## config.mk

```make
export PLATFORM = ihp-sg13g2
export DESIGN_NAME = clock_multiplier
export DESIGN_NICKNAME = d
export VERILOG_FILES = /design/src/rtl/clock_multiplier.sv
export SDC_FILE = /design/constraint.sdc
export NUM_CORES = 1
export LEC_CHECK = 0
export BUFFER_PORTS_ARGS = -buffer_cell sg13g2_buf_4
export CORE_AREA = 18 18 81 84
export DETAILED_ROUTE_END_ITERATION = 7
export DIE_AREA = 0 0 99 102
export SYNTH_ARGS = -nofsm -noshare
export SYNTH_HDL_FRONTEND = slang
export SYNTH_SLANG_ARGS = --single-unit
export TNS_END_PERCENT = 100
```

## constraint.sdc

```tcl
create_clock -name clk_in -period 1.1 [get_ports clk_in]
set_input_delay 0.055 -clock clk_in [delete_from_list [all_inputs] [get_ports clk_in]]
set_output_delay 0.055 -clock clk_in [all_outputs]
set_load 0.01 [all_outputs]
```

## src/rtl/clock_multiplier.sv

```systemverilog
// Phase-accumulator clock generator: gated_clk runs at M_eff*f/2^W, glitch-free stop/start (CLKMUL_ENABLE_SYNC_EN adds a 2-flop enable synchronizer).
// Output is a flop, one edge after the phase update; no backpressure, rate changes land on the next phase wrap.
module clock_multiplier #(
    parameter int MAX_MULTIPLIER = 4
) (
    input  logic                              clk_in,
    input  logic                              rst_n,
    input  logic                              enable,
    input  logic [$clog2(MAX_MULTIPLIER)-1:0] multiplier,
    output logic                              gated_clk
);
    localparam int MW = $clog2(MAX_MULTIPLIER);
    localparam int W  = MW + 1;
    localparam logic [W-1:0] MAX_W = W'(MAX_MULTIPLIER);

    logic [W-1:0] phase_q, phase_d;
    logic [W-1:0] m_eff_q, m_eff_d;
    logic [W-1:0] m_dec;
    logic [W:0]   sum;
    logic         en_s;

`ifdef CLKMUL_ENABLE_SYNC_EN
    logic [1:0] en_sync_q;

    always_ff @(posedge clk_in or negedge rst_n) begin
        if (!rst_n) begin
            en_sync_q <= 2'b00;
        end else begin
            en_sync_q <= {en_sync_q[0], enable};
        end
    end

    assign en_s = en_sync_q[1];
`else
    assign en_s = enable;
`endif

    always_comb begin
        m_dec   = (multiplier == '0) ? MAX_W : {1'b0, multiplier};
        sum     = {1'b0, phase_q} + {1'b0, m_eff_q};
        phase_d = sum[W-1:0];
        m_eff_d = m_eff_q;
        if (en_s) begin
            if (sum[W]) begin
                m_eff_d = m_dec;
            end
        end else begin
            m_eff_d = m_dec;
            // Let a high phase run to completion, then park at zero.
            if (!phase_q[W-1] || !sum[W-1] || sum[W]) begin
                phase_d = '0;
            end
        end
    end

    always_ff @(posedge clk_in or negedge rst_n) begin
        if (!rst_n) begin
            phase_q <= '0;
            m_eff_q <= W'(1);
        end else begin
            phase_q <= phase_d;
            m_eff_q <= m_eff_d;
        end
    end

    assign gated_clk = phase_q[W-1];

endmodule

```

==> results of run 1 <==
## worst max-delay path, stage by stage (launching register included)
cell and delay (ns):
dfrbpq_1 0.21, nand2b_2 0.13, o21ai_1 0.21, buf_2 0.15, nand2b_1 0.07, a21o_1 0.10
o21ai_1 0.04
## through the flow
stage                     worst slack, ns  hold WS (ns)  instance area, um2
after global placement             0.0655         0.230                 775
after CTS                          0.0112        0.0895                 802
after floorplan                     0.167         0.141                 702
final                              0.0645        0.0883                 833
after detailed placement           0.0307         0.239                 775
after global routing              -0.0145        0.0858                 833
## per-layer routing
layer / global-route usage / up-vias / wire length (um)
Metal5: 0 / - / 0
Metal2: 0.0517 / 172 / 684
Metal1: - / 209 / -
Metal3: 0.0305 / 2 / 522
Metal4: 0 / 0 / 5
## sequential cells by signal (all words and copies together) (netlist names)
signal and cells:
m_eff_q 3, phase_q 3
## cells in the final DEF, fill, tap and decap left out, types with 2 or more instances in the layout
cell      netlist  routed
o21ai_1         9       9
dfrbpq_1        6       6
buf_4           0       5
buf_1           2       5
inv_1           4       4
a21oi_1         4       4
nand3_1         4       4
nor2_1          4       4
buf_2           0       4
nor2b_1         3       3
nand2b_1        2       2
nand2_1         2       2
nor3_1          2       2
a22oi_1         2       2
## report_power, final
group          internal (uW)  switching (uW)  total [uW]
Sequential               411            72.8         483
Combinational            165             160         325
Clock                   53.5            46.6         100
## final cells by class
type / instances / area [um2]
clock buffers: 3 / 27.2
fillers: 293 / 3180
flip-flops and latches: 6 / 294
inverters: 4 / 21.8
multi-input cells: 39 / 372
repair buffers: 11 / 118
## cells by family after synthesis
group	after synthesis	synth area share
compound gates	17	0.238
flops	6	0.419
buf+inv	6	0.0517
xor+xnor	1	0.0207
simple gates	21	0.271
## path summary, 6_finish.rpt
kind	start	endpoint	slack, ns
max	m_eff_q[0]$_DFFE_PN1P_	m_eff_q[2]$_DFFE_PN0P_	0.06
min	multiplier[0]	m_eff_q[0]$_DFFE_PN1P_	0.09
min in group asynchronous	rst_n	m_eff_q[0]$_DFFE_PN1P_	0.12
max reg2reg	m_eff_q[0]$_DFFE_PN1P_	m_eff_q[2]$_DFFE_PN0P_	0.06
min reg2reg	phase_q[0]$_DFF_PN0_	phase_q[0]$_DFF_PN0_	0.34
max in group asynchronous	rst_n	m_eff_q[2]$_DFFE_PN0P_	0.96
==> results.txt, run 1 <==
The run finished with clean final reports. For this run, design rule violations remaining after detail routing come to 0. For this design the ratio of total power to cell area is 1090 nW/um2. o21ai_1 is the most common cell in the netlist. The count of warnings emitted by yosys came out at 1.

The area of the die came out at 10,100 um2. The number of hold violations in the final report was 0. The synthesis-stage register bit count is 6. The total power came out at 909 uW. The routed via count is 383.

The number of cells after detailed placement came out at 56. After technology mapping, the gate count stands at 51. The die outline width came out at 99 um. Gates resized during post-CTS repair numbered 0.

Across every metal layer, demand over resource in global routing totals 0.0200. The sequential element share of the synthesized area is 0.419. The first global-routing pass estimated 2190 um of wire.

The share of post-route cells with drive strength above 1 came out at 0.159. Of all nets on the critical path, the largest fanout is 5. The data required time of the critical path is 1.13 ns. The maximum resistive drop on vdd is 1680 uV. The endpoint class of the critical path is a register. The number of cells on the worst reg-to-reg path is 6. The synthesized net count is 56. The total number of clock tree sinks is 6. In this run the number of H-tree levels came out at 1. The number of global-route vias before repair was 399. The congestion estimate from routability-driven global placement came to 0.447.

Wires add up to 1210 um. The largest net degree at the start of global routing came out at 9. The number of max-slew violations in the final report is 0. The number of buffers inserted by post-CTS setup repair came out at 0.

The average instance in the mapped netlist occupies 13.8 um2. The number of antenna diodes in the final layout is 0. The standard cell core area came out at 4010 um2. The global-route congestion overflow total is 0. The time the worst path needs with I/O delays and setup is 1.04 ns. The fraction of post-synthesis cell area in the top cell type by area is 0.419. The cell area after technology mapping came out at 702 um2. The number of ports placed on the die boundary is 6. Compared with the post-synthesis result, the final layout area differs by 18.6%. Derived from the worst setup path, the maximum achievable clock frequency is 966 MHz. The count of final setup violators came out at 0. The worst hold path belongs to the class in -> reg.

In the post-synthesis netlist, the biggest area contributors are dfrbpq_1 42%, o21ai_1 12%, a21oi_1 5.2%, nand3_1 5.2%, nor2_1 4.1%. The number of tap cells inserted is 0. Along the worst hold path, the cell count comes to 2. The sum of negative setup slack is 0 ns.

The max capacitance violation total is 0. CTS placed an instance of buf_2 at the clock tree root. The final cell utilization of the core came out at 0.208.

The initial utilization of the core area, before any placement, comes to 0.175. The total clock buffers created by CTS came out at 3. The netlist uses 19 different library cells. The number of port buffers came out at 5. The initial DRC count is 28.

Sorting the synthesized cells by how often they occur yields 9 x o21ai_1, 6 x dfrbpq_1. The number of max-fanout violations in the final report is 0. The ratio of final minimum period to clock period came out at 0.941. Dividing the detail-routed wire length by the instance count gives 19.3 um.

The net count of the finished layout is 70. The transition at the pin with the smallest max-transition slack is 0.231 ns. The type of element launching the critical path is a register.

TritonCTS built the clock tree. Among all flip-flop cells after synthesis, the most frequent one is dfrbpq_1. Summed over all instances, the cell type with the most area after synthesis is dfrbpq_1. The number of placement rows is 17. The iteration count of the initial detailed-routing pass is 4.

The data arrival time of the critical path is 1.06 ns. The worst pin sits at a relative slew slack of 0.908. The finished layout holds 63 standard cells, fillers aside.

Once detail routing completed, the nets flagged for antenna violations numbered 0. The CTS clock-pin slew for the worst setup and hold paths is 0.04 ns. The floorplan die height came out at 102 um. The quantity of hold-fixing buffers added after cts is 0. For the worst-skew pair, the clock arrives at the later sink with an insertion delay of 0.14 ns. The worst setup skew after layout is 0.00133 ns. The longest clock path from root to sink contains 2 buffers. The startpoint-to-endpoint class of the critical path is reg -> reg. The number of antenna violations at the first check in global routing came out at 0. The average vias per placed instance came out at 6.08.

The total leakage power came out at 0.200 uW. Summed over all nets, the half-perimeter wirelength after detailed placement is 960 um.
No activity file was read; power rests on OpenSTA's default activity.
==> run 2, diff against run 1 <==
--- a/config.mk
+++ b/config.mk
@@ -6,9 +6,13 @@
 export NUM_CORES = 1
 export LEC_CHECK = 0
 export BUFFER_PORTS_ARGS = -buffer_cell sg13g2_buf_4
+export CAP_MARGIN = 20
+export CELL_PAD_IN_SITES_DETAIL_PLACEMENT = 0
+export CELL_PAD_IN_SITES_GLOBAL_PLACEMENT = 1
 export CORE_AREA = 18 18 81 84
 export DETAILED_ROUTE_END_ITERATION = 7
 export DIE_AREA = 0 0 99 102
+export PLACE_DENSITY_LB_ADDON = 0.1
 export SYNTH_ARGS = -nofsm -noshare
 export SYNTH_HDL_FRONTEND = slang
 export SYNTH_SLANG_ARGS = --single-unit
==> results.txt, run 2 (synthesis gave the netlist of run 1 again) <==
In the final layout, the registers with the most flip-flops are m_eff_q: 3 flops, phase_q: 3 flops. The antenna violation net count after detailed routing is 0 (unchanged). The flow ran to the end, and the final reports show no timing, DRC or antenna violations.

TritonCTS built the clock tree. The worst setup path is launched from a register. The global-route congestion overflow total came to 0 (unchanged). The standard cell core area came out at 4010 um2 (unchanged). The number of port buffers came out at 5 (unchanged).

The count of final setup violators came out at 0 (unchanged). The startpoint identified for the worst register-to-register timing path is m_eff_q[0]$_DFFE_PN1P_. The share of post-route cells with drive strength above 1 came out at 0.136 (-0.0224). The data required time of the critical path came out at 1.11 ns (-0.02 ns).

The number of remaining DRC errors came out at 0 (unchanged). The CTS root buffer is buf_2. The peak fanout along the critical path came out at 4 (-1). The floorplan die height came out at 102 um (unchanged).

In this run the most critical hold path is launched from multiplier[0]. The worst setup path is of the reg -> reg kind. The total clock buffers created by CTS is 3 (unchanged).

The total wire length after detailed routing was 1520 um (+25%). The worst hold path belongs to the class in -> reg. The number of antenna violations at the first check in global routing is 0 (unchanged).

The area of the die came out at 10,100 um2 (unchanged). The top cell types in the final layout, fill and taps aside, are 9 x o21ai_1, 9 x buf_1, 6 x dfrbpq_1, 5 x buf_4. The average vias per placed instance was 5.77 (-5.0%). The power density over the cells is 1100 nW/um2 (+0.94%). The average wire per standard cell came out at 23.0 um (+19%). The worst max-slew margin expressed relative to the limit is 0.935 (+0.0269). The initial DRC count came out at 13 (-54%). The quantity of hold-fixing buffers added after cts is 0 (unchanged). The number of placement rows came to 17 (unchanged). The number of max-slew violations in the final report came out at 0 (unchanged). The post-CTS resize count came out at 0 (unchanged).

The iteration count of the initial detailed-routing pass is 2 (-2). The worst stage delay on the critical path is 0.18 ns (-0.03 ns). The overall global routing resource usage is 0.0245 (+0.00448). The largest net degree at the start of global routing is 9 (unchanged). Setup repair after global routing left no endpoint under its margin. The number of fill cells in the layout was 299 (+2.0%). The slowest cell on the critical path is dfrbpq_1. The ratio of final minimum period to clock period came out at 0.895 (-0.0467). The number of buffers inserted by post-CTS setup repair came out at 0 (unchanged). The max capacitance violation total came out at 0 (unchanged).

The total leakage power came out at 0.197 uW (-1.5%). The weighted congestion at the end of routability-driven global placement is 0.452 (+1.0%). The number of ports placed on the die boundary came out at 6 (unchanged). The worst setup path is captured at a register.

The area of combinational cells with multiple inputs is 372 um2 (unchanged). The routed via count is 381 (-0.52%). The total inserted antenna cells came out at 0 (unchanged). The area occupied by registers is 294 um2 (unchanged). The number of hold violations in the final report is 0 (unchanged). The synthesis-to-layout area growth is 21.4%. The number of global-route vias before repair is 438 (+9.8%). The worst hold margin was 0.0687 ns (-0.0195 ns). The maximum resistive drop on vdd is 3440 uV (+110%). The number of tap cells inserted came out at 0 (unchanged). Tracing the worst setup path back leads to its startpoint at m_eff_q[0]$_DFFE_PN1P_. The estimated wirelength of the detail-placed design is 1230 um (+28%). The number of max-fanout violations in the final report came out at 0 (unchanged). The sum of negative setup slack came out at 0 ns (unchanged). The worst setup skew after layout is 0.00371 ns (+0.00239 ns). Walking the worst path, the cells encountered are nand2b_2 > o21ai_1 > buf_1 > nand2_1 > a221oi_1. The clock tree buffer depth is 2 (unchanged).

The data arrival time of the critical path is 1.00 ns (-0.06 ns). The CTS clock-pin slew for the worst setup and hold paths came out at 0.04 ns (about the same). The total number of clock tree sinks is 6 (unchanged). The transition at the pin with the smallest max-transition slack came out at 0.164 ns (-0.0675 ns). The global-route wire length before repair came out at 2560 um (+17%). The number of H-tree branching levels came out at 1 (unchanged). The initial standard-cell utilization of the core came out at 0.175 (unchanged).

The net count of the finished layout came out at 73 (+4.3%). The highest clock rate is 1020 MHz (+5.2%). The clock latency on the worst-skew pair came to 0.15 ns (about the same). The die outline width is 99 um (unchanged). The time the worst path needs with I/O delays and setup is 0.984 ns (-0.0514 ns).
==> run 2: cell count changes in the layout (fill, tap and decap cells not counted), sizes merged <==
cell,delta
buf,+3
==> run 2: worst max-delay path, delay by kind of cell, from the launching register on <==
kind,cells,cell delay [ns]
AND/OR/NAND/NOR,2,0.21
flip-flops,1,0.18
AO/OA/AOI/OAI,2,0.32
buffers and inverters,1,0.14
==> run 2: area by class of cell <==
class | count | area share
sequential | 6 | 0.345
timing repair buffer | 14 | 0.162
clock buffer | 3 | 0.0319
multi-input combinational | 39 | 0.436
inverter | 4 | 0.0255
==> run 2: worst paths after layout <==
| path | endpoint | slack [ns] | depth (start not counted) |
|---|---|---|---|
| hold / removal | m_eff_q[0]$_DFFE_PN1P_ | 0.07 | 2 |
| hold reg to reg | phase_q[0]$_DFF_PN0_ | 0.33 | 2 |
| max in group asynchronous | phase_q[1]$_DFF_PN0_ | 0.97 | 1 |
| min in group asynchronous | m_eff_q[2]$_DFFE_PN0P_ | 0.11 | 1 |
| setup reg to reg | m_eff_q[0]$_DFFE_PN1P_ | 0.12 | 5 |
| setup / recovery | m_eff_q[0]$_DFFE_PN1P_ | 0.12 | 5 |
==> run 2: per-layer routing <==
layer   wire length [um]  part of all wire  GRT usage
Metal2               821              0.54     0.0592
Metal4                 0                 0          0
Metal5                 0                 0          0
Metal3               696              0.46     0.0405
==> run 2: power by group <==
group,internal (uW),switching [uW]
sequential,410,52.0
clock,53.7,55.1
combinational,177,191
total,641,299
==> run 2: metrics by stage <==
stage          instances  cell area [um2]  setup slack (ns)  power, uW   util
2_1_floorplan         51              702             0.167        692      -
3_3_place_gp          63              826             0.152        854  0.206
3_5_place_dp          63              826             0.121        839  0.206
4_1_cts               66              853             0.100        949  0.213
5_1_grt               66              853            0.0108       1020  0.213
6_report              66              853             0.116        939  0.213
==> run 3, diff against run 2 <==
--- a/config.mk
+++ b/config.mk
@@ -12,7 +12,7 @@
 export CORE_AREA = 18 18 81 84
 export DETAILED_ROUTE_END_ITERATION = 7
 export DIE_AREA = 0 0 99 102
-export PLACE_DENSITY_LB_ADDON = 0.1
+export PLACE_DENSITY = 0.42
 export SYNTH_ARGS = -nofsm -noshare
 export SYNTH_HDL_FRONTEND = slang
 export SYNTH_SLANG_ARGS = --single-unit
==> results.txt, run 3 (synthesis gave the netlist of run 1 again) <==
The number of remaining DRC errors is 0 (unchanged). The CTS clock-pin slew for the worst setup and hold paths is 0.04 ns (about the same). The post-CTS resize count was 0 (unchanged). Leaving out fill and tap cells, the most frequent cells in the layout are 9 x o21ai_1, 8 x buf_1, 6 x dfrbpq_1, 5 x buf_4. The clock tree buffer depth came to 2 (unchanged). The largest net degree at the start of global routing was 9 (unchanged). The data arrival time of the critical path was 1.00 ns (about the same). The total wire length after detailed routing was 1440 um (-5.2%). The routed via count came out at 373 (-2.1%).

In the final layout, the registers with the most flip-flops are m_eff_q: 3 flops, phase_q: 3 flops. The initial DRC count is 14 (+1). The clock latency on the worst-skew pair came out at 0.15 ns (about the same). The tree is rooted in a buf_2. The worst setup path is launched from a register. The floorplan die height came out at 102 um (unchanged).

The area of the die came to 10,100 um2 (unchanged). The ratio of final minimum period to clock period is 0.906 (+0.0115). The maximum resistive drop on vdd is 2770 uV (-20%). The number of max-slew violations in the final report came out at 0 (unchanged).

The fraction of power spent switching nets is 0.314 (-0.00403). The weighted congestion at the end of routability-driven global placement was 0.461 (+2.1%). The average vias per placed instance is 5.74 (-0.59%). The worst stage delay on the critical path is 0.20 ns (+0.02 ns). The total power came out at 928 uW (-1.2%). The register-to-register setup slack came out at 0.10 ns (about the same). The quantity of hold-fixing buffers added after cts was 0 (unchanged).

The worst max-slew margin expressed relative to the limit is 0.927 (-0.00802). Tracing the worst setup path back leads to its startpoint at phase_q[1]$_DFF_PN0_. Following the worst setup path forward leads to its endpoint at m_eff_q[0]$_DFFE_PN1P_. The worst setup skew after layout is 0.00146 ns (-0.00226 ns).

On the critical path, the stage with the largest delay is an instance of dfrbpq_1. The standard cell core area came out at 4010 um2 (unchanged). The antenna violation net count after detailed routing is 0 (unchanged). The initial standard-cell utilization of the core came out at 0.175 (unchanged). The number of global-route vias before repair is 390 (-11%). The sum of negative setup slack is 0 ns (unchanged). The critical path is of the reg -> reg type. The global-route wire length before repair came to 2180 um (-15%). The clock tree from TritonCTS is done. The data required time of the critical path came out at 1.10 ns (about the same). Traced cell by cell, the critical path runs through nor2_1 > o21ai_1 > buf_1 > o21ai_1 > nand3_1 > a221oi_1. The area of combinational cells with multiple inputs is 372 um2 (unchanged). The part of the total power dissipated in combinational logic came to 0.391 (-0.002).

The overall global routing resource usage is 0.0203 (-0.00417). The number of hold violations in the final report came out at 0 (unchanged). The total clock buffers created by CTS is 3 (unchanged).

The number of max-fanout violations in the final report came to 0 (unchanged). The highest clock rate is 1000 MHz (-1.3%). The depth of the worst register-to-register path is 6 (+1). The time the worst path needs with I/O delays and setup came to 0.997 ns (+0.0127 ns).

The run finished with clean final reports. The number of fill cells in the layout is 303 (+1.3%). The total buffers and inverters traversed by the critical path is 1 (unchanged). The number of ports placed on the die boundary is 6 (unchanged). The number of H-tree branching levels is 1 (unchanged).

The final instance area is 846 um2 (-0.85%). The peak fanout along the critical path is 4 (unchanged). The net count of the finished layout came out at 72 (-1.4%). The average wire per standard cell came out at 22.1 um (-3.7%).

The share of post-route cells with drive strength above 1 is 0.138 (+0.00210). The logic depth of the worst path, buffers included came out at 6 (+1). Setup repair after global routing left no endpoint under its margin.

The number of port buffers was 5 (unchanged). The iteration count of the initial detailed-routing pass came out at 3 (+1). The synthesis-to-layout area growth came out at 20.4%. The total number of clock tree sinks came out at 6 (unchanged). The startpoint identified for the worst register-to-register timing path is phase_q[1]$_DFF_PN0_. The path class of the tightest hold or removal check is in -> reg. The area occupied by registers is 294 um2 (unchanged). The library cell used most frequently in the layout, excluding fill and tap cells, is o21ai_1.

The total leakage power is 0.197 uW (about the same). The most numerous cell type found on the critical path is o21ai_1. The number of antenna violations at the first check in global routing is 0 (unchanged). The max capacitance violation total is 0 (unchanged).

The instance area at placement is 804 um2 (-2.6%). The switching power is 291 uW (-2.5%). The part of the total power dissipated in sequential elements is 0.497 (+0.006). The estimated wirelength of the detail-placed design is 1170 um (-4.6%). The count of final setup violators came out at 0 (unchanged). The transition at the pin with the smallest max-transition slack came out at 0.184 ns (+0.0201 ns). The endpoint of the worst register-to-register path is m_eff_q[0]$_DFFE_PN1P_. The worst setup path is captured at a register. The top cell family by delay on the critical path is compound AO/OA/AOI/OAI gates.

The total inserted antenna cells was 0 (unchanged). The number of tap cells inserted came out at 0 (unchanged). The clock share of power is 0.112 (-0.004). The internal portion of total power came out at 636 uW (-0.67%). The number of placement rows is 17 (unchanged).

The power density over the cells is 1100 nW/um2 (-0.40%). The global-route congestion overflow total is 0 (unchanged). The die outline width came out at 99 um (unchanged).
## run 3: worst min path at each step
stage                  startpoint                endpoint  slack (ns)  depth (start not counted)
floorplan           multiplier[0]  m_eff_q[0]$_DFFE_PN1P_        0.14                          1
global placement    multiplier[0]  m_eff_q[0]$_DFFE_PN1P_        0.24                          2
detailed placement  multiplier[0]  m_eff_q[0]$_DFFE_PN1P_        0.23                          2
CTS                 multiplier[0]  m_eff_q[0]$_DFFE_PN1P_        0.08                          2
global route        multiplier[0]  m_eff_q[0]$_DFFE_PN1P_        0.07                          2
finish              multiplier[0]  m_eff_q[0]$_DFFE_PN1P_        0.08                          2
## run 3: area by class of cell
type | instances | share of cell area
multi-input combinational | 39 | 0.440
sequential | 6 | 0.348
timing repair buffer | 13 | 0.155
clock buffer | 3 | 0.0322
inverter | 4 | 0.0258
## run 3: worst reg2reg max path: cells and delay by family (launching register included)
family,cells,stage delay (ns)
AO/OA/AOI/OAI,3,0.37
flip-flops,1,0.20
AND/OR/NAND/NOR,2,0.17
buffers and inverters,1,0.12
## run 3: layer usage
metal | track usage | vias up | wire [um]
Metal5 | 0 | - | 0
Metal1 | - | 215 | -
Metal4 | 0 | 0 | 0
Metal3 | 0.0338 | 0 | 647
Metal2 | 0.0489 | 158 | 791
## run 3: per-stage QoR
step / hold slack, ns / setup slack, ns / std cells / util
global route: 0.0725 / 0.0451 / 65 / 0.211
finish: 0.0814 / 0.103 / 65 / 0.211
detailed placement: 0.233 / 0.0642 / 60 / 0.200
CTS: 0.0757 / 0.0513 / 63 / 0.207
floorplan: 0.141 / 0.167 / 51 / -
global placement: 0.236 / 0.0584 / 60 / 0.200
## run 3: repair_timing
item | in CTS | in global routing
hold endpoints to repair | 0 | 0
endpoints found under the setup margin | 0 | 1
setup buffers | 0 | 2
## run 3: power groups by stage
stage	Combinational [uW]	Sequential [uW]	Clock [uW]
2_1_floorplan	238	454	0
3_3_place_gp	358	464	0
3_5_place_dp	349	465	0
5_1_grt	404	471	116
4_1_cts	350	462	108
6_report	362	461	104
